This run uses the IHP SG13G2 PDK with a modified .lib file. The gates' delay, capacitance and power values were changed, so the results differ from those of the original IHP SG13G2. The other PDK files (.lef, .gds, wire RC) are unchanged.

$ cat src/rtl/alu_arbiter.sv
// Round-robin arbiter sharing one ALU between NUM_REQ requesters.
// The ALU is driven combinationally by the winner; its result is registered and returned on a response channel.
module alu_arbiter #(
  parameter int XLEN         = 32,
  parameter int ALU_OP_WIDTH = 4,
  parameter int NUM_REQ      = 2
) (
  input  logic                         clk,
  input  logic                         rst_n,
  input  logic [NUM_REQ-1:0]           req_valid,
  output logic [NUM_REQ-1:0]           req_ready,
  input  logic [NUM_REQ*XLEN-1:0]      req_src1,
  input  logic [NUM_REQ*XLEN-1:0]      req_src2,
  input  logic [NUM_REQ*ALU_OP_WIDTH-1:0] req_op,
  output logic [XLEN-1:0]              alu_src1,
  output logic [XLEN-1:0]              alu_src2,
  output logic [ALU_OP_WIDTH-1:0]      alu_op,
  input  logic [XLEN-1:0]              alu_result,
  input  logic                         alu_zero,
  output logic [NUM_REQ-1:0]           rsp_valid,
  input  logic [NUM_REQ-1:0]           rsp_ready,
  output logic [XLEN-1:0]              rsp_result,
  output logic                         rsp_zero
);

  localparam int              LGW       = (NUM_REQ > 1) ? $clog2(NUM_REQ) : 1;
  localparam logic [LGW:0]    NUM_REQ_W = (LGW+1)'(NUM_REQ);
  localparam logic [LGW-1:0]  LAST_RST  = LGW'(NUM_REQ - 1);

  typedef enum logic {
    ST_IDLE = 1'b0,
    ST_RESP = 1'b1
  } state_e;

  state_e              state_q;
  logic [LGW-1:0]      last_grant_q;
  logic [LGW-1:0]      rsp_owner_q;
  logic [NUM_REQ-1:0]  rsp_valid_q;
  logic [XLEN-1:0]     rsp_result_q;
  logic                rsp_zero_q;

  logic                can_accept_s;
  logic                win_found_s;
  logic [LGW-1:0]      win_idx_s;
  logic [LGW:0]        scan_sum_s;
  logic [LGW-1:0]      scan_idx_s;
  logic                scan_hit_s;
  logic [NUM_REQ-1:0]  sel_vec_s;
  logic                grant_s;
  logic [XLEN-1:0]     alu_src1_s;
  logic [XLEN-1:0]     alu_src2_s;
  logic [ALU_OP_WIDTH-1:0] alu_op_s;

  // Accept condition: idle, or the held response is being consumed this cycle
  always_comb begin
    can_accept_s = (state_q == ST_IDLE) || ((state_q == ST_RESP) && rsp_ready[rsp_owner_q]);
  end

  // Round-robin scan starting just after the last grant; the first valid requester wins
  always_comb begin
    win_found_s = 1'b0;
    win_idx_s   = '0;
    scan_sum_s  = '0;
    scan_idx_s  = '0;
    scan_hit_s  = 1'b0;
    for (int k = 1; k <= NUM_REQ; k++) begin
      scan_sum_s  = {1'b0, last_grant_q} + (LGW+1)'(k);
      scan_idx_s  = (scan_sum_s >= NUM_REQ_W) ? LGW'(scan_sum_s - NUM_REQ_W) : scan_sum_s[LGW-1:0];
      scan_hit_s  = ~win_found_s & req_valid[scan_idx_s];
      win_idx_s   = scan_hit_s ? scan_idx_s : win_idx_s;
      win_found_s = win_found_s | scan_hit_s;
    end
  end

  // One-hot grant and AND-OR operand mux; zero operands (ADD) when nobody is granted
  always_comb begin
    sel_vec_s  = '0;
    alu_src1_s = '0;
    alu_src2_s = '0;
    alu_op_s   = '0;
    for (int i = 0; i < NUM_REQ; i++) begin
      sel_vec_s[i] = can_accept_s & win_found_s & (win_idx_s == LGW'(i));
      alu_src1_s   = alu_src1_s | (req_src1[i*XLEN +: XLEN] & {XLEN{sel_vec_s[i]}});
      alu_src2_s   = alu_src2_s | (req_src2[i*XLEN +: XLEN] & {XLEN{sel_vec_s[i]}});
      alu_op_s     = alu_op_s | (req_op[i*ALU_OP_WIDTH +: ALU_OP_WIDTH] & {ALU_OP_WIDTH{sel_vec_s[i]}});
    end
    grant_s = |sel_vec_s;
  end

  // Grant FSM and response registers; a grant always (re)loads the response
  always_ff @(posedge clk or negedge rst_n) begin
    if (!rst_n) begin
      state_q      <= ST_IDLE;
      last_grant_q <= LAST_RST;
      rsp_owner_q  <= '0;
      rsp_valid_q  <= '0;
      rsp_result_q <= '0;
      rsp_zero_q   <= 1'b0;
    end else if (grant_s) begin
      state_q      <= ST_RESP;
      last_grant_q <= win_idx_s;
      rsp_owner_q  <= win_idx_s;
      rsp_valid_q  <= sel_vec_s;
      rsp_result_q <= alu_result;
      rsp_zero_q   <= alu_zero;
    end else begin
      case (state_q)
        ST_IDLE: begin
        end
        ST_RESP: begin
          if (rsp_ready[rsp_owner_q]) begin
            state_q     <= ST_IDLE;
            rsp_valid_q <= '0;
          end else begin
          end
        end
        default: begin
          state_q     <= ST_IDLE;
          rsp_valid_q <= '0;
        end
      endcase
    end
  end

  // Handshake is suppressed while reset is asserted
  assign req_ready  = sel_vec_s & {NUM_REQ{rst_n}};
  assign alu_src1   = alu_src1_s;
  assign alu_src2   = alu_src2_s;
  assign alu_op     = alu_op_s;
  assign rsp_valid  = rsp_valid_q;
  assign rsp_result = rsp_result_q;
  assign rsp_zero   = rsp_zero_q;

endmodule

$ cat config.mk
export PLATFORM = ihp-sg13g2
export DESIGN_NAME = alu_arbiter
export DESIGN_NICKNAME = d
export VERILOG_FILES = /design/src/rtl/alu_arbiter.sv
export SDC_FILE = /design/constraint.sdc
export NUM_CORES = 1
export LEC_CHECK = 0
export ABC_AREA = 1
export ABC_CLOCK_PERIOD_IN_PS = 850
export BUFFER_PORTS_ARGS = -buffer_cell sg13g2_buf_1
export CORE_MARGIN = 20
export CORE_UTILIZATION = 37
export DETAILED_ROUTE_END_ITERATION = 10
export GPL_TIMING_DRIVEN = 0
export LIB_FILES = /design/modified/sg13g2_stdcell_typ_1p20V_25C.lib
export PLACE_DENSITY = 0.89
export SLEW_MARGIN = 5
export SYNTH_ARGS = -nofsm -noshare
export SYNTH_HDL_FRONTEND = slang
export SYNTH_SLANG_ARGS = --single-unit
$ cat constraint.sdc
create_clock -name clk -period 0.85 [get_ports clk]
set_input_delay 0.17 -clock clk [delete_from_list [all_inputs] [get_ports clk]]
set_output_delay 0.17 -clock clk [all_outputs]
set_load 0.03 [all_outputs]
$ cat ihp-sg13g2_excerpts/config.mk
# From ihp-sg13g2/config.mk (excerpt)
# A value set with ?= is a default, which the design's own settings replace.
export DONT_USE_CELLS += \
sg13g2_lgcp_1 \
sg13g2_sighold \
sg13g2_slgcp_1 \
sg13g2_dfrbp_2
export CORE_MARGIN ?= 17.5
export PLACE_DENSITY ?= 0.65
export MIN_ROUTING_LAYER    ?= Metal2
export MAX_ROUTING_LAYER    ?= Metal5
$ cat ihp-sg13g2_excerpts/tech.lef
# From ihp-sg13g2/lef/sg13g2_tech.lef (excerpt)
LAYER Metal2
  TYPE ROUTING ;
  DIRECTION VERTICAL ;
  PITCH 0.48 ;
  WIDTH 0.20 ;
END Metal2
LAYER Metal3
  TYPE ROUTING ;
  DIRECTION HORIZONTAL ;
  PITCH 0.42 ;
  WIDTH 0.20 ;
END Metal3
LAYER Metal4
  TYPE ROUTING ;
  DIRECTION VERTICAL ;
  PITCH 0.48 ;
  WIDTH 0.20 ;
END Metal4
LAYER Metal5
  TYPE ROUTING ;
  DIRECTION HORIZONTAL ;
  PITCH 0.42 ;
  WIDTH 0.20 ;
END Metal5
# From ihp-sg13g2/lef/sg13g2_stdcell.lef (excerpt)
SITE CoreSite
  CLASS CORE ;
  SIZE 0.48 BY 3.78 ;
END CoreSite
$ cat ihp-sg13g2_excerpts/setRC.tcl
# From ihp-sg13g2/setRC.tcl (excerpt)
# Resistance in kohm and capacitance in pF, per um of wire. Final timing uses extracted values instead.
set_layer_rc -layer Metal2 -resistance 2.53519E-03 -capacitance 1.69121E-04
set_layer_rc -layer Metal3 -resistance 1.54329E-03 -capacitance 1.82832E-04
set_layer_rc -layer Metal4 -resistance 6.31424E-04 -capacitance 1.66454E-04
set_layer_rc -layer Metal5 -resistance 6.84051E-04 -capacitance 8.57431E-05
set_wire_rc -signal -resistance 2.07259E-03 -capacitance 1.73072E-04
set_wire_rc -clock -resistance 2.48603E-03 -capacitance 1.44812E-04
$ cat ihp-sg13g2_excerpts/modified/cells.lib
/* modified .lib (not the original values) */
/* An excerpt, not the whole library; the values are the modified ones that the flow read. It holds,
   for a selection of cell families, the type with the most instances after synthesis of run 1. Some
   cells of the worst setup path after synthesis of run 1 are included. Some of that path's arcs
   have their delay table, with only the index points near the path's slews and loads. Further
   tables are examples, with their first few index points only. Everything else is left out. */
/* /design/modified/sg13g2_stdcell_typ_1p20V_25C.lib (modified) */
library (sg13g2_stdcell_typ_1p20V_25C) {
  delay_model : table_lookup;
  capacitive_load_unit (1,pf);
  leakage_power_unit : "1pW";
  time_unit : "1ns";
  voltage_unit : "1V";
  input_threshold_pct_fall : 50;
  input_threshold_pct_rise : 50;
  nom_voltage : 1.2;
  output_threshold_pct_fall : 50;
  output_threshold_pct_rise : 50;
  slew_lower_threshold_pct_fall : 20;
  slew_lower_threshold_pct_rise : 20;
  slew_upper_threshold_pct_fall : 80;
  slew_upper_threshold_pct_rise : 80;
  power_lut_template (POWER_7x7ds1) {
    variable_1 : input_transition_time;
    variable_2 : total_output_net_capacitance;
  }
  lu_table_template (TIMING_DELAY_7x7ds1) {
    variable_1 : input_net_transition;
    variable_2 : total_output_net_capacitance;
  }
  power_lut_template (passive_POWER_7x1ds1) {
    variable_1 : input_transition_time;
  }
  cell (sg13g2_buf_1) {
    area : 7.2576;
    cell_leakage_power : 93.7694;
    pin (X) {
      direction : "output";
      function : "A";
      internal_power () {
        related_pin : "A";
        rise_power (POWER_7x7ds1) {
          index_1 ("0.0186, 0.0966, 0.174");
          index_2 ("0.001, 0.0234, 0.039");
          values ( \
            "0.00680016, 0.00728806, 0.00727553", \
            "0.00647723, 0.00687714, 0.00696853", \
            "0.00652244, 0.00681581, 0.00682607" \
          );
        }
      }
    }
    pin (A) {
      direction : "input";
      capacitance : 0.00287451;
    }
  }
  cell (sg13g2_buf_4) {
    area : 14.5152;
    pin (X) {
      direction : "output";
      function : "A";
      timing () {
        related_pin : "A";
        timing_sense : positive_unate;
        timing_type : combinational;
        cell_rise (TIMING_DELAY_7x7ds1) {
          index_1 ("0.0186, 0.0966");
          index_2 ("0.001, 0.0936");
          values ( \
            "0.0772403, 0.159654", \
            "0.122693, 0.206396" \
          );
        }
      }
    }
    pin (A) {
      direction : "input";
      capacitance : 0.00470173;
    }
  }
  cell (sg13g2_dfrbpq_1) {
    area : 48.9888;
    cell_leakage_power : 382.887;
    pin (Q) {
      direction : "output";
      function : "IQ";
      timing () {
        related_pin : "CLK";
        timing_sense : non_unate;
        timing_type : rising_edge;
        cell_rise (TIMING_DELAY_7x7ds1) {
          index_1 ("0.0186, 0.0966, 0.174");
          index_2 ("0.001, 0.0234");
          values ( \
            "0.159438, 0.225987", \
            "0.197761, 0.264896", \
            "0.223943, 0.290955" \
          );
        }
      }
    }
    pin (CLK) {
      direction : "input";
      capacitance : 0.0026312;
      internal_power () {
        rise_power (passive_POWER_7x1ds1) {
          index_1 ("0.0186, 0.0966");
          values ( \
            "0.0118201, 0.0114067" \
          );
        }
      }
    }
    pin (D) {
      direction : "input";
      capacitance : 0.00134864;
    }
    pin (RESET_B) {
      direction : "input";
      capacitance : 0.00483233;
    }
    ff (IQ,IQN) {
      clear : "RESET_B'";
      clocked_on : "CLK";
      next_state : "D";
    }
  }
  cell (sg13g2_inv_1) {
    area : 5.4432;
    cell_leakage_power : 40.9521;
    pin (Y) {
      direction : "output";
      function : "!(A)";
      timing () {
        related_pin : "A";
        timing_sense : negative_unate;
        timing_type : combinational;
        cell_rise (TIMING_DELAY_7x7ds1) {
          index_1 ("0.0186, 0.0966");
          index_2 ("0.001, 0.0234, 0.039, 0.0648");
          values ( \
            "0.0197421, 0.081501, 0.123012, 0.191534", \
            "0.0382401, 0.122284, 0.165448, 0.234193" \
          );
        }
      }
    }
    pin (A) {
      direction : "input";
      capacitance : 0.00398576;
    }
  }
  cell (sg13g2_nand2_1) {
    area : 7.2576;
    cell_leakage_power : 43.0602;
    pin (Y) {
      direction : "output";
      function : "!(A*B)";
      internal_power () {
        related_pin : "B";
        rise_power (POWER_7x7ds1) {
          index_1 ("0.0186, 0.0966");
          index_2 ("0.001, 0.0234, 0.039");
          values ( \
            "0.00187979, 0.00202197, 0.00199818", \
            "0.00173278, 0.00189078, 0.00189579" \
          );
        }
      }
    }
    pin (A) {
      direction : "input";
      capacitance : 0.00323224;
    }
    pin (B) {
      direction : "input";
      capacitance : 0.00333549;
    }
  }
  cell (sg13g2_nand2_2) {
    area : 10.8864;
    pin (Y) {
      direction : "output";
      function : "!(A*B)";
      timing () {
        related_pin : "B";
        timing_sense : negative_unate;
        timing_type : combinational;
        cell_fall (TIMING_DELAY_7x7ds1) {
          index_1 ("0.0186, 0.0966");
          index_2 ("0.001, 0.0468");
          values ( \
            "0.0305212, 0.121198", \
            "0.0521935, 0.154839" \
          );
        }
      }
    }
    pin (A) {
      direction : "input";
      capacitance : 0.00626261;
    }
    pin (B) {
      direction : "input";
      capacitance : 0.00639871;
    }
  }
  cell (sg13g2_nand3_1) {
    area : 9.072;
    pin (Y) {
      direction : "output";
      function : "!(A*B*C)";
      timing () {
        related_pin : "C";
        timing_sense : negative_unate;
        timing_type : combinational;
        cell_rise (TIMING_DELAY_7x7ds1) {
          index_1 ("0.0186, 0.0966");
          index_2 ("0.001, 0.0234, 0.039");
          values ( \
            "0.0285618, 0.0872636, 0.126891", \
            "0.0561958, 0.127029, 0.167481" \
          );
        }
      }
    }
    pin (A) {
      direction : "input";
      capacitance : 0.00322534;
    }
    pin (B) {
      direction : "input";
      capacitance : 0.00337063;
    }
    pin (C) {
      direction : "input";
      capacitance : 0.00333667;
    }
  }
  cell (sg13g2_nand4_1) {
    area : 10.8864;
    pin (Y) {
      direction : "output";
      function : "!(A*B*C*D)";
      timing () {
        related_pin : "A";
        timing_sense : negative_unate;
        timing_type : combinational;
        cell_fall (TIMING_DELAY_7x7ds1) {
          index_1 ("0.0186, 0.0966");
          index_2 ("0.001, 0.0234");
          values ( \
            "0.0519994, 0.214951", \
            "0.0757883, 0.245246" \
          );
        }
      }
    }
    pin (A) {
      direction : "input";
      capacitance : 0.00321555;
    }
    pin (B) {
      direction : "input";
      capacitance : 0.00337158;
    }
    pin (C) {
      direction : "input";
      capacitance : 0.00339256;
    }
    pin (D) {
      direction : "input";
      capacitance : 0.00335926;
    }
  }
}
The following results are with the modified .lib, not the original.
# The excerpt's cells in the synthesized netlist of run 1

Cells by type:

| cell            | count | area (um^2) |
|---|---|---|
| nand2_1         | 179   | 1299.1 |
| nand3_1         | 72    | 653.2 |
| nand4_1         | 69    | 751.2 |
| dfrbpq_1        | 38    | 1861.6 |
| buf_1           | 24    | 174.2 |
| buf_4           | 5     | 72.6 |
| inv_1           | 4     | 21.8 |
| nand2_2         | 3     | 32.7 |
| other types (5) | 22    | 255.8 |
| total           | 416   | 5122.1 |

# Worst setup path after synthesis of run 1, arc by arc

OpenSTA, ideal clock, no wires.

Path kind: register -> output
Clock arrival at the launching flip-flop: 0.0000 ns

Arcs:

| cell     | arc      | transitions  | slew at the input (ns) | fanout | load (pF) | cell delay (ns) | output arrival (ns) |
|---|---|---|---|---|---|---|---|
| dfrbpq_1 | CLK -> Q | rise -> rise | 0.0000                 | 3      | 0.0182    | 0.2012          | 0.2012 |
| nand2_2  | B -> Y   | rise -> fall | 0.0847                 | 2      | 0.0064    | 0.0608          | 0.2620 |
| nand3_1  | C -> Y   | fall -> rise | 0.0348                 | 1      | 0.0049    | 0.0450          | 0.3069 |
| buf_4    | A -> X   | rise -> rise | 0.0388                 | 6      | 0.0291    | 0.1141          | 0.4210 |
| buf_8    | A -> X   | rise -> rise | 0.0506                 | 10     | 0.0338    | 0.0919          | 0.5129 |
| buf_2    | A -> X   | rise -> rise | 0.0344                 | 10     | 0.0329    | 0.1228          | 0.6357 |
| nand4_1  | A -> Y   | rise -> fall | 0.0843                 | 1      | 0.0039    | 0.0939          | 0.7296 |
| inv_1    | A -> Y   | fall -> rise | 0.0837                 | 1      | 0.0300    | 0.1337          | 0.8633 |

Data arrival time: 0.8633 ns
Required time: 0.6800 ns
Slack: -0.1833 ns

The following results are with the modified .lib, not the original.
==> metrics.md, run 1 <==
| Metric | Value |
|---|---|
| P per Cell Area | 1510 nW/um^2 |
| Initial antenna violation count | 0 |
| Slew Limit Fails | 0 |
| Synth-to-Final Area Change | 105% |
| Top cell type's share of synthesized area | 0.363 |
| Syn Area/Cell | 12.3 um^2 |
| GRT Overall Usage | 0.135 |
| RSZ-0062 raised after global routing | true |
| Share of cells above drive strength 1 | 0.399 |
| TritonCTS Buffers | 9 |
| Chip width | between 150 and 200 um |
| Failing checks | negative setup slack |
| Mapped cell area | 5120 um^2 |
| # setup viols final | roughly 110 |
| Period minus WS final | around 1.6 ns |
| Fin nets | 945 |
| Clk_skew | 0.00461 ns |
| Dominant synthesized flop cell | dfrbpq_1 |
| GR Overflow Total | 0 |
| Top-count cell post-synth | nand2_1 |
| Final wirelength | 27600 um |
| Pins over their fanout limit | 0 |
| Worst setup margin | -0.766 ns |
| Core area | ~13000 um^2 |
| Drt pass-1 iters | 5 |
| Synth Instances | 416 |
| Die height | 158 um |
| Via count | 5002 |
| Yosys cell types | 13 |
| Critical Path RT | 0.68 ns |
| ANT nets after route | 0 |
| Critical Path, Cell by Cell | buf_1 > inv_1 > nand2b_1 > buf_2 > buf_2 > buf_1 > buf_1 > nand4_1 > nand2_2 > buf_8 |
| Max frequency | between 0.6 and 0.7 GHz |
| YS warnings | 1 |
| Post-synth top cells | nand2_1 (179), nand3_1 (72), nand4_1 (69) |
| Well Taps | 0 |
| DRC violations left | 0 |
| Reg clk slew, reported paths | around 0.050 ns |
| Clock root cell | buf_4 |
| Hold slack final | 0.0617 ns |
| Synthesized flop and latch total | 38 |
| Cell mode on critical path | buf_1 |
| Mapped Nets | 591 |
| Synth area leaders | dfrbpq_1 (36%), nand2_1 (25%), nand4_1 (15%) |
| Initial Util | 0.386 |
| Worst skew pair latency | 0.26 ns |
| First-pass GRT wire length | 36400 um |
| Register area share after synthesis | 0.363 |
| TritonCTS Sinks | 38 |
| Final GP Congestion | 0.591 |
| Longest Clk Path Bufs | 2 |
| DIE AREA | 24900 um^2 |
| Highest net fanout along the worst path | 8 |
| Vias per inst | approximately 6.5 |
| Num rows | 30 |
| Status | complete, but fails checks |
| Static Leak | roughly 200 nW |
| Layout Cells excl Fill | slightly below 800 |
| # IOs | 280 |
| Critical Path Slowest Stage Cell | buf_1 |
| Hold WC Path Type | input port to register |
| Dpl cell area | just over 8000 um^2 |
| Leading area contributor after synthesis | dfrbpq_1 |
| Pin count of the biggest net entering global routing | 9 |
| CTS tree | done |
| Crit. End Element | primary output |
| Vias in the first global route | 4511 |
| Overall power | 15.9 mW |
| Slowest stage delay, CP | 0.23 ns |
| Normalized max-slew margin | 0.901 |
| CP Class | input port to primary output |
| Slew @ Worst Pin | approximately 0.25 ns |
| Finished Cell Area | 10500 um^2 |
| Cts hold-fix bufs | 0 |
| Fin crit share | 1.90 |
| Placed cells | between 700 and 800 |
| Crit path launch type | input port |
| Critical Path AT | 1.45 ns |
| Final hold vios | 0 |
| H-tree Lvls | 3 |
| Diodes inserted | 0 |
| Number of buffers added on ports | roughly 280 |
| Routed len/inst | 35.7 um |
| Detailed Place HPWL | 19000 um |
| Total of max-cap violations | 0 |
| Max VDD drop | 29.2 mV |
| Starting DRT DRC Count | about 570 |
final timing paths:
kind,startpoint,endpoint,slack (ns),depth (start not counted)
max,req_valid[1],alu_src2[11],-0.77,10
min,alu_result[26],rsp_result[26]$_DFFE_PN0P_,0.06,3
max reg2reg,rsp_owner_q$_DFFE_PN0P_,rsp_result[0]$_DFFE_PN0P_,-0.43,12
min reg2reg,rsp_result[3]$_DFFE_PN0P_,rsp_result[3]$_DFFE_PN0P_,0.30,2
max in group asynchronous,rst_n,rsp_result[22]$_DFFE_PN0P_,0.09,4
min in group asynchronous,rst_n,rsp_zero$_DFFE_PN0P_,0.42,3
metal layers:
metal | up-vias | global-route usage | wire length (um)
Metal1 | 2173 | - | -
Metal2 | 2272 | 0.349 | 12800
Metal3 | 520 | 0.185 | 10800
Metal4 | 37 | 0.0299 | 3880
Metal5 | - | 0.000291 | 136
layout by cell type (no fill, tap or decap), types with 3 or more instances in the layout:
| cell | netlist | layout |
|---|---|---|
| nand2_1 | 179 | 76 |
| inv_2 | 2 | 3 |
| nand2b_1 | 3 | 3 |
| nand4_1 | 69 | 69 |
| buf_8 | 4 | 78 |
| buf_1 | 24 | 208 |
| buf_4 | 5 | 45 |
| buf_2 | 12 | 53 |
| nand3_1 | 72 | 72 |
| buf_16 | 0 | 20 |
| dfrbpq_1 | 38 | 36 |
| nand2_2 | 3 | 106 |
critical path: cells and delay by family:
family	cells	cell delay (ns)
buf+inv	7	0.89
simple gates	3	0.38
cell families after synthesis:
family / after synthesis / synth area share
buffers and inverters: 52 / 0.0971
and+or+nand+nor: 326 / 0.539
DFF: 38 / 0.363
power by group:
group          internal (mW)  switching (mW)
logic                   5.70            4.99
clock network          0.570           0.439
registers               3.82           0.335
cell type report:
cell class / count / area (um^2)
plain buffers: 42 / 880
clock buffers: 16 / 181
fillers: 495 / 2800
inverters: 7 / 85.3
multi-input cells: 326 / 3140
flip-flops and latches: 38 / 1870
repair buffers: 346 / 4330
per-stage QoR:
stage               setup TNS [ns]  setup WS (ns)  utilization
finish                      -59.74         -0.766        0.789
floorplan                   -11.33         -0.124            -
global placement            -58.87         -0.867        0.583
CTS                         -58.70         -0.691        0.747
detailed placement          -94.67          -1.01        0.610
global route                -67.40         -0.826        0.789
state kept, by name, summed over array words and instances, names as in the netlist:
register and count:
rsp_zero 1, last_grant_q 1, rsp_result 32, rsp_valid 2, state_q 1, rsp_owner_q 1
timing repair:
action | 4_1_cts | 5_1_grt
endpoints found under the setup margin | 116 | 137
gates resized for setup | 292 | 80
setup buffers | 10 | 6
pin swaps | 32 | 18
Note: power is estimated with default switching activity, not from simulation.
==> run 2, diff against run 1 <==
--- a/config.mk
+++ b/config.mk
@@ -8,12 +8,15 @@
 export ABC_AREA = 1
 export ABC_CLOCK_PERIOD_IN_PS = 850
 export BUFFER_PORTS_ARGS = -buffer_cell sg13g2_buf_1
+export CAP_MARGIN = 5
+export CORE_ASPECT_RATIO = 1.4
 export CORE_MARGIN = 20
-export CORE_UTILIZATION = 37
+export CORE_UTILIZATION = 38
+export CTS_BUF_LIST = sg13g2_buf_4
 export DETAILED_ROUTE_END_ITERATION = 10
 export GPL_TIMING_DRIVEN = 0
 export LIB_FILES = /design/modified/sg13g2_stdcell_typ_1p20V_25C.lib
-export PLACE_DENSITY = 0.89
+export PLACE_DENSITY = 0.9
 export SLEW_MARGIN = 5
 export SYNTH_ARGS = -nofsm -noshare
 export SYNTH_HDL_FRONTEND = slang
The following results are with the modified .lib, not the original.
==> metrics.md, run 2 (synthesis results as in run 1) <==
| Metric | Value |
|---|---|
| Status | complete, but fails checks |
| Failing checks | negative setup slack |
| Initial antenna violation count | 0 |
| # setup viols final | around 110 |
| Post-Place Setup Slack | -1.04 ns |
| Detailed Place HPWL | 18900 um |
| Number of buffers added on ports | about 280 |
| Slew Limit Fails | 0 |
| Crit. End Element | primary output |
| Commonest non-fill, non-tap cells in the layout | buf_1 (210), nand2_2 (124), buf_8 (74), nand3_1 (72), nand4_1 (69) |
| P per Cell Area | about 1500 nW/um^2 |
| Critical Path Slowest Stage Cell | dfrbpq_2 |
| RSZ-0062 raised after global routing | true |
| Diodes inserted | 0 |
| Highest net fanout along the worst path | 8 |
| Drt pass-1 iters | 7 |
| ANT nets after route | 0 |
| Pin count of the biggest net entering global routing | 9 |
| Synth-to-Final Area Change | 109% |
| Cell mode on critical path | nand2_2 |
| CP Class | register to primary output |
| # IOs | 280 |
| Critical Path AT | 1.48 ns |
| Delay-heaviest family, CP | buffers and inverters |
| Hold path depth | 3 |
| TritonCTS Sinks | 38 |
| Initial Util | 0.395 |
| Max VDD drop | 28.4 mV |
| Pins over their fanout limit | 0 |
| WL Metal3 | around 12000 um |
| Layout Cells excl Fill | 773 |
| Placed cells | roughly 750 |
| TritonCTS Buffers | 9 |
| Longest Clk Path Bufs | 2 |
| Fin crit share | 1.94 |
| Buf+Inv Stages, Crit Path | 5 |
| Hold WC Path Type | input port to register |
| Static Leak | 195 nW |
| DIE AREA | between 20000 and 25000 um^2 |
| Num rows | 35 |
| DRT Metal2 WL | 13100 um |
| Vias per inst | 6.68 |
| Starting DRT DRC Count | 567 |
| Worst skew pair latency | between 0.2 and 0.3 ns |
| Slowest stage delay, CP | roughly 0.20 ns |
| CTS tree | done |
| Period minus WS final | 1.65 ns |
| Clock root cell | buf_4 |
| Commonest non-fill, non-tap cell in the layout | buf_1 |
| FF-to-FF path depth | 13 |
| Clk_skew | around 0.0029 ns |
| Crit path launch type | register |
| DRC violations left | 0 |
| Routed len/inst | approximately 38 um |
| GRT Overall Usage | 0.145 |
| Reg clk slew, reported paths | 0.05 ns |
| Max reg flops | 32 |
| Final hold vios | 0 |
| Worst setup margin | -0.797 ns |
| Slew @ Worst Pin | 0.290 ns |
| First-pass GRT wire length | 38400 um |
| Final wirelength | 29400 um |
| Total of max-cap violations | 0 |
| H-tree Lvls | 3 |
| Fin nets | 948 |
| Share of cells above drive strength 1 | 0.415 |
| Max layer used | Metal5 |
| Fill count | 432 |
| Well Taps | 0 |
| Core area | 13000 um^2 |
| Final GP Congestion | 0.623 |
| Crit path depth | 9 |
| Metal4 WL | 4240 um |
| Via count | 5163 |
| Max frequency | between 0.6 and 0.7 GHz |
| Die height | ~180 um |
| Critical Path, Cell by Cell | inv_1 > nand2_1 > nand2_2 > buf_8 > buf_1 > buf_2 > nand4_1 > nand2_2 > buf_4 |
| Chip width | 138 um |
| Critical Path RT | 0.68 ns |
| Normalized max-slew margin | 0.884 |
| Vias in the first global route | about 4.7k |
| GR Overflow Total | 0 |
-- run 2: cell count changes in the layout (fill, tap and decap cells not counted), sizes merged --
cell	before	now
inv	7	9
buf	404	400
-- run 2: where the power goes --
group          switching (mW)  total [mW]  internal [mW]
clock                   0.421       0.887          0.466
combinational            5.21        11.2           5.97
sequential              0.379        4.20           3.83
total                    6.01        16.3           10.3
-- run 2: worst register-to-register path: stages, from the launching register on --
cell and delay (ns):
dfrbpq_2 0.22, inv_2 0.03, nand2_2 0.03, nand3_1 0.10
buf_8 0.13, buf_1 0.10, buf_8 0.09, nand2_2 0.05
buf_8 0.13, buf_16 0.10, buf_16 0.08, buf_16 0.08
nand2_2 0.04, nand2_1 0.04
-- run 2: layout make-up --
type | count | area, um^2 | share of cell area
Timing Repair Buffer | 348 | 4430 | 0.414
Multi-Input combinational cell | 326 | 3200 | 0.299
Sequential cell | 38 | 1870 | 0.174
Buffer | 43 | 974 | 0.0911
Clock buffer | 9 | 131 | 0.0122
Inverter | 7 | 85.3 | 0.00797
Clock inverter | 2 | 10.9 | 0.00102
-- run 2: through the flow --
step / setup TNS (ns) / area, um^2 / hold slack [ns] / total power [mW] / utilization
2_1_floorplan: -11.33 / 5710 / 0.257 / 8.42 / -
3_3_place_gp: -57.27 / 7740 / 0.280 / 10.2 / 0.597
3_5_place_dp: -92.16 / 8100 / 0.283 / 10.7 / 0.625
4_1_cts: -56.17 / 10100 / 0.0631 / 14.7 / 0.779
5_1_grt: -70.32 / 10700 / 0.0572 / 16.8 / 0.826
6_report: -63.09 / 10700 / 0.0687 / 16.3 / 0.826
-- run 2: layer usage --
metal	global-route usage	vias up
Metal1	-	2173
Metal4	0.0291	60
Metal3	0.204	591
Metal5	0	-
Metal2	0.372	2339
-- run 2: final timing paths --
kind	from	endpoint	slack [ns]
setup / recovery	last_grant_q$_DFFE_PN1P_	alu_src2[0]	-0.80
hold / removal	alu_result[21]	rsp_result[21]$_DFFE_PN0P_	0.07
setup reg to reg	rsp_owner_q$_DFFE_PN0P_	rsp_result[14]$_DFFE_PN0P_	-0.48
hold reg to reg	rsp_result[1]$_DFFE_PN0P_	rsp_result[1]$_DFFE_PN0P_	0.30
max in group asynchronous	rst_n	rsp_result[9]$_DFFE_PN0P_	0.13
min in group asynchronous	rst_n	rsp_result[24]$_DFFE_PN0P_	0.33
-- run 2: timing repair --
action	in CTS	in global routing
endpoints found under the hold margin	0	0
cloned	0	0
resized for setup	317	79
setup buffers	15	5
pin swaps	39	35
endpoints found under the setup margin	108	128
hold buffers	0	0
==> run 3, diff against run 2 <==
--- a/config.mk
+++ b/config.mk
@@ -6,17 +6,17 @@
 export NUM_CORES = 1
 export LEC_CHECK = 0
 export ABC_AREA = 1
-export ABC_CLOCK_PERIOD_IN_PS = 850
+export ABC_CLOCK_PERIOD_IN_PS = 1520
 export BUFFER_PORTS_ARGS = -buffer_cell sg13g2_buf_1
 export CAP_MARGIN = 5
 export CORE_ASPECT_RATIO = 1.4
 export CORE_MARGIN = 20
-export CORE_UTILIZATION = 38
+export CORE_UTILIZATION = 42
 export CTS_BUF_LIST = sg13g2_buf_4
 export DETAILED_ROUTE_END_ITERATION = 10
 export GPL_TIMING_DRIVEN = 0
 export LIB_FILES = /design/modified/sg13g2_stdcell_typ_1p20V_25C.lib
-export PLACE_DENSITY = 0.9
+export PLACE_DENSITY = 0.94
 export SLEW_MARGIN = 5
 export SYNTH_ARGS = -nofsm -noshare
 export SYNTH_HDL_FRONTEND = slang
==> constraint.sdc (replaced) <==
create_clock -name clk -period 1.52 [get_ports clk]
set_input_delay 0.304 -clock clk [delete_from_list [all_inputs] [get_ports clk]]
set_output_delay 0.304 -clock clk [all_outputs]
set_load 0.03 [all_outputs]
The following results are with the modified .lib, not the original.
==> metrics.md, run 3 (synthesis results as in run 1) <==
| Metric | Value |
|---|---|
| Critical Path RT | 1.22 ns |
| Clk_skew | around 0.0037 ns |
| Final core occ | 0.867 |
| # IOs | 280 |
| # setup viols final | 70 |
| Buf+Inv Stages, Crit Path | 8 |
| Vias in the first global route | 4653 |
| Period minus WS final | 1.78 ns |
| Delay-heaviest family, CP | buffers and inverters |
| Share of cells above drive strength 1 | 0.293 |
| Worst setup margin | -0.258 ns |
| Drt pass-1 iters | 5 |
| TritonCTS Buffers | 9 |
| Number of buffers added on ports | 279 |
| Final wirelength | 29400 um |
| RSZ-0062 raised after global routing | true |
| Commonest non-fill, non-tap cells in the layout | buf_1 (232), nand2_1 (129), buf_8 (98), nand3_1 (72), nand4_1 (69) |
| P per Cell Area | 842 nW/um^2 |
| Worst skew pair latency | approximately 0.26 ns |
| Sum Neg Setup Slack | -12.27 ns |
| WL Metal3 | roughly 12000 um |
| Fin crit share | 1.17 |
| Placed cells | 745 |
| Detailed Place HPWL | 19200 um |
| DRT Metal2 WL | 12800 um |
| Static Leak | 165 nW |
| Pins over their fanout limit | 0 |
| First-pass GRT wire length | approximately 38000 um |
| Hold WC Path Type | input port to register |
| Slew Limit Fails | 0 |
| Critical Path AT | 1.47 ns |
| Longest Clk Path Bufs | 2 |
| Highest net fanout along the worst path | 8 |
| Routed len/inst | 37.9 um |
| Critical Path Slowest Stage Cell | dfrbpq_2 |
| Well Taps | 0 |
| Dpl cell area | 7510 um^2 |
| Commonest non-fill, non-tap cell in the layout | buf_1 |
| Pin count of the biggest net entering global routing | 9 |
| Finished Cell Area | approximately 10000 um^2 |
| Num rows | 33 |
| Final hold vios | 0 |
| Status | complete, but fails checks |
| Initial Util | 0.441 |
| Slowest stage delay, CP | 0.21 ns |
| Die height | about 170 um |
| GRT Overall Usage | 0.158 |
| Max VDD drop | 10.6 mV |
| Synth-to-Final Area Change | 96.6% |
| Max reg flops | 32 |
| Max frequency | 0.562 GHz |
| Reg clk slew, reported paths | 0.04 ns |
| H-tree Lvls | 3 |
| Slew @ Worst Pin | 0.242 ns |
| Metal4 WL | 4490 um |
| Chip width | 133 um |
| CTS tree | done |
| Vias per inst | about 6.7 |
| CP Class | register to primary output |
| TritonCTS Sinks | 38 |
| Normalized max-slew margin | 0.904 |
| Via count | roughly 5.2k |
| GR Overflow Total | 0 |
| DRC violations left | 0 |
| ANT nets after route | 0 |
| DIE AREA | 22800 um^2 |
| Core area | 11600 um^2 |
| Total of max-cap violations | 0 |
| Crit path launch type | register |
| Crit. End Element | primary output |
| Overall power | 8.47 mW |
| Initial antenna violation count | 0 |
| Diodes inserted | 0 |
| Clock root cell | buf_4 |
| Reg-to-reg startpoint | rsp_owner_q$_DFFE_PN0P_ |
| Crit path from | rsp_owner_q$_DFFE_PN0P_ |
| Critical Path, Cell by Cell | inv_2 > nand2_2 > nand3_1 > buf_4 > buf_8 > buf_16 > buf_2 > buf_16 > buf_16 > nand3_1 > nand2_2 > buf_8 |
| Cell mode on critical path | buf_16 |
| Starting DRT DRC Count | 542 |
| Layout Cells excl Fill | between 700 and 800 |
| Failing checks | negative setup slack |
| Hold path startpoint | alu_zero |
| Final GP Congestion | 0.672 |
| Fin nets | 950 |
run 3: changes by cell type in the layout (fill, tap and decap cells not counted), sizes merged:
| cell | change |
|---|---|
| buf | +2 |
run 3: path summary, 6_finish.rpt:
check | slack, ns | cells after the start | to
worst min register to register | 0.30 | 2 | rsp_result[29]$_DFFE_PN0P_
min in group asynchronous | 0.44 | 2 | rsp_valid[0]$_DFFE_PN0P_
max in group asynchronous | 0.47 | 4 | rsp_result[21]$_DFFE_PN0P_
worst max register to register | 0.04 | 14 | rsp_result[13]$_DFFE_PN0P_
worst min-delay path | 0.21 | 3 | rsp_zero$_DFFE_PN0P_
worst max-delay path | -0.26 | 12 | alu_src2[30]
run 3: per-stage QoR:
step | hold WS [ns] | worst slack (ns)
4_1_cts | 0.195 | -0.175
5_1_grt | 0.190 | -0.344
3_5_place_dp | 0.283 | -0.449
3_3_place_gp | 0.280 | -0.369
6_report | 0.205 | -0.258
2_1_floorplan | 0.273 | 0.280
run 3: per-layer routing:
| metal | global-route usage | share of wire | vias up |
|---|---|---|---|
| Metal1 | - | - | 2176 |
| Metal2 | 0.391 | 0.43 | 2397 |
| Metal3 | 0.216 | 0.40 | 546 |
| Metal4 | 0.0521 | 0.15 | 47 |
| Metal5 | 0.000954 | 0.0081 | - |
run 3: cell type report:
type | count | area (um^2)
sequential | 38 | 1860
buffer | 42 | 773
clock inverter | 2 | 10.9
fill | 364 | 1550
multi-input combinational | 326 | 2940
clock buffer | 9 | 131
inverter | 7 | 58.1
timing repair buffer | 351 | 4290
run 3: worst register-to-register path, delay by kind of cell, from the launching register on:
family | cells | stage delay, ns
AND/OR/NAND/NOR | 5 | 0.30
buffers and inverters | 9 | 0.85
flip-flops | 1 | 0.21
run 3: timing repair:
action                     in CTS  in global routing
setup endpoints to repair      72                100
setup buffers                  21                 11
pin swaps                       8                 19
hold buffers                    0                  0
gates resized for setup       276                 97
run 3: power by group:
group | internal, mW | switching, mW
clock | 0.261 | 0.231
combinational | 2.86 | 2.81
sequential | 2.14 | 0.175
total | 5.25 | 3.22
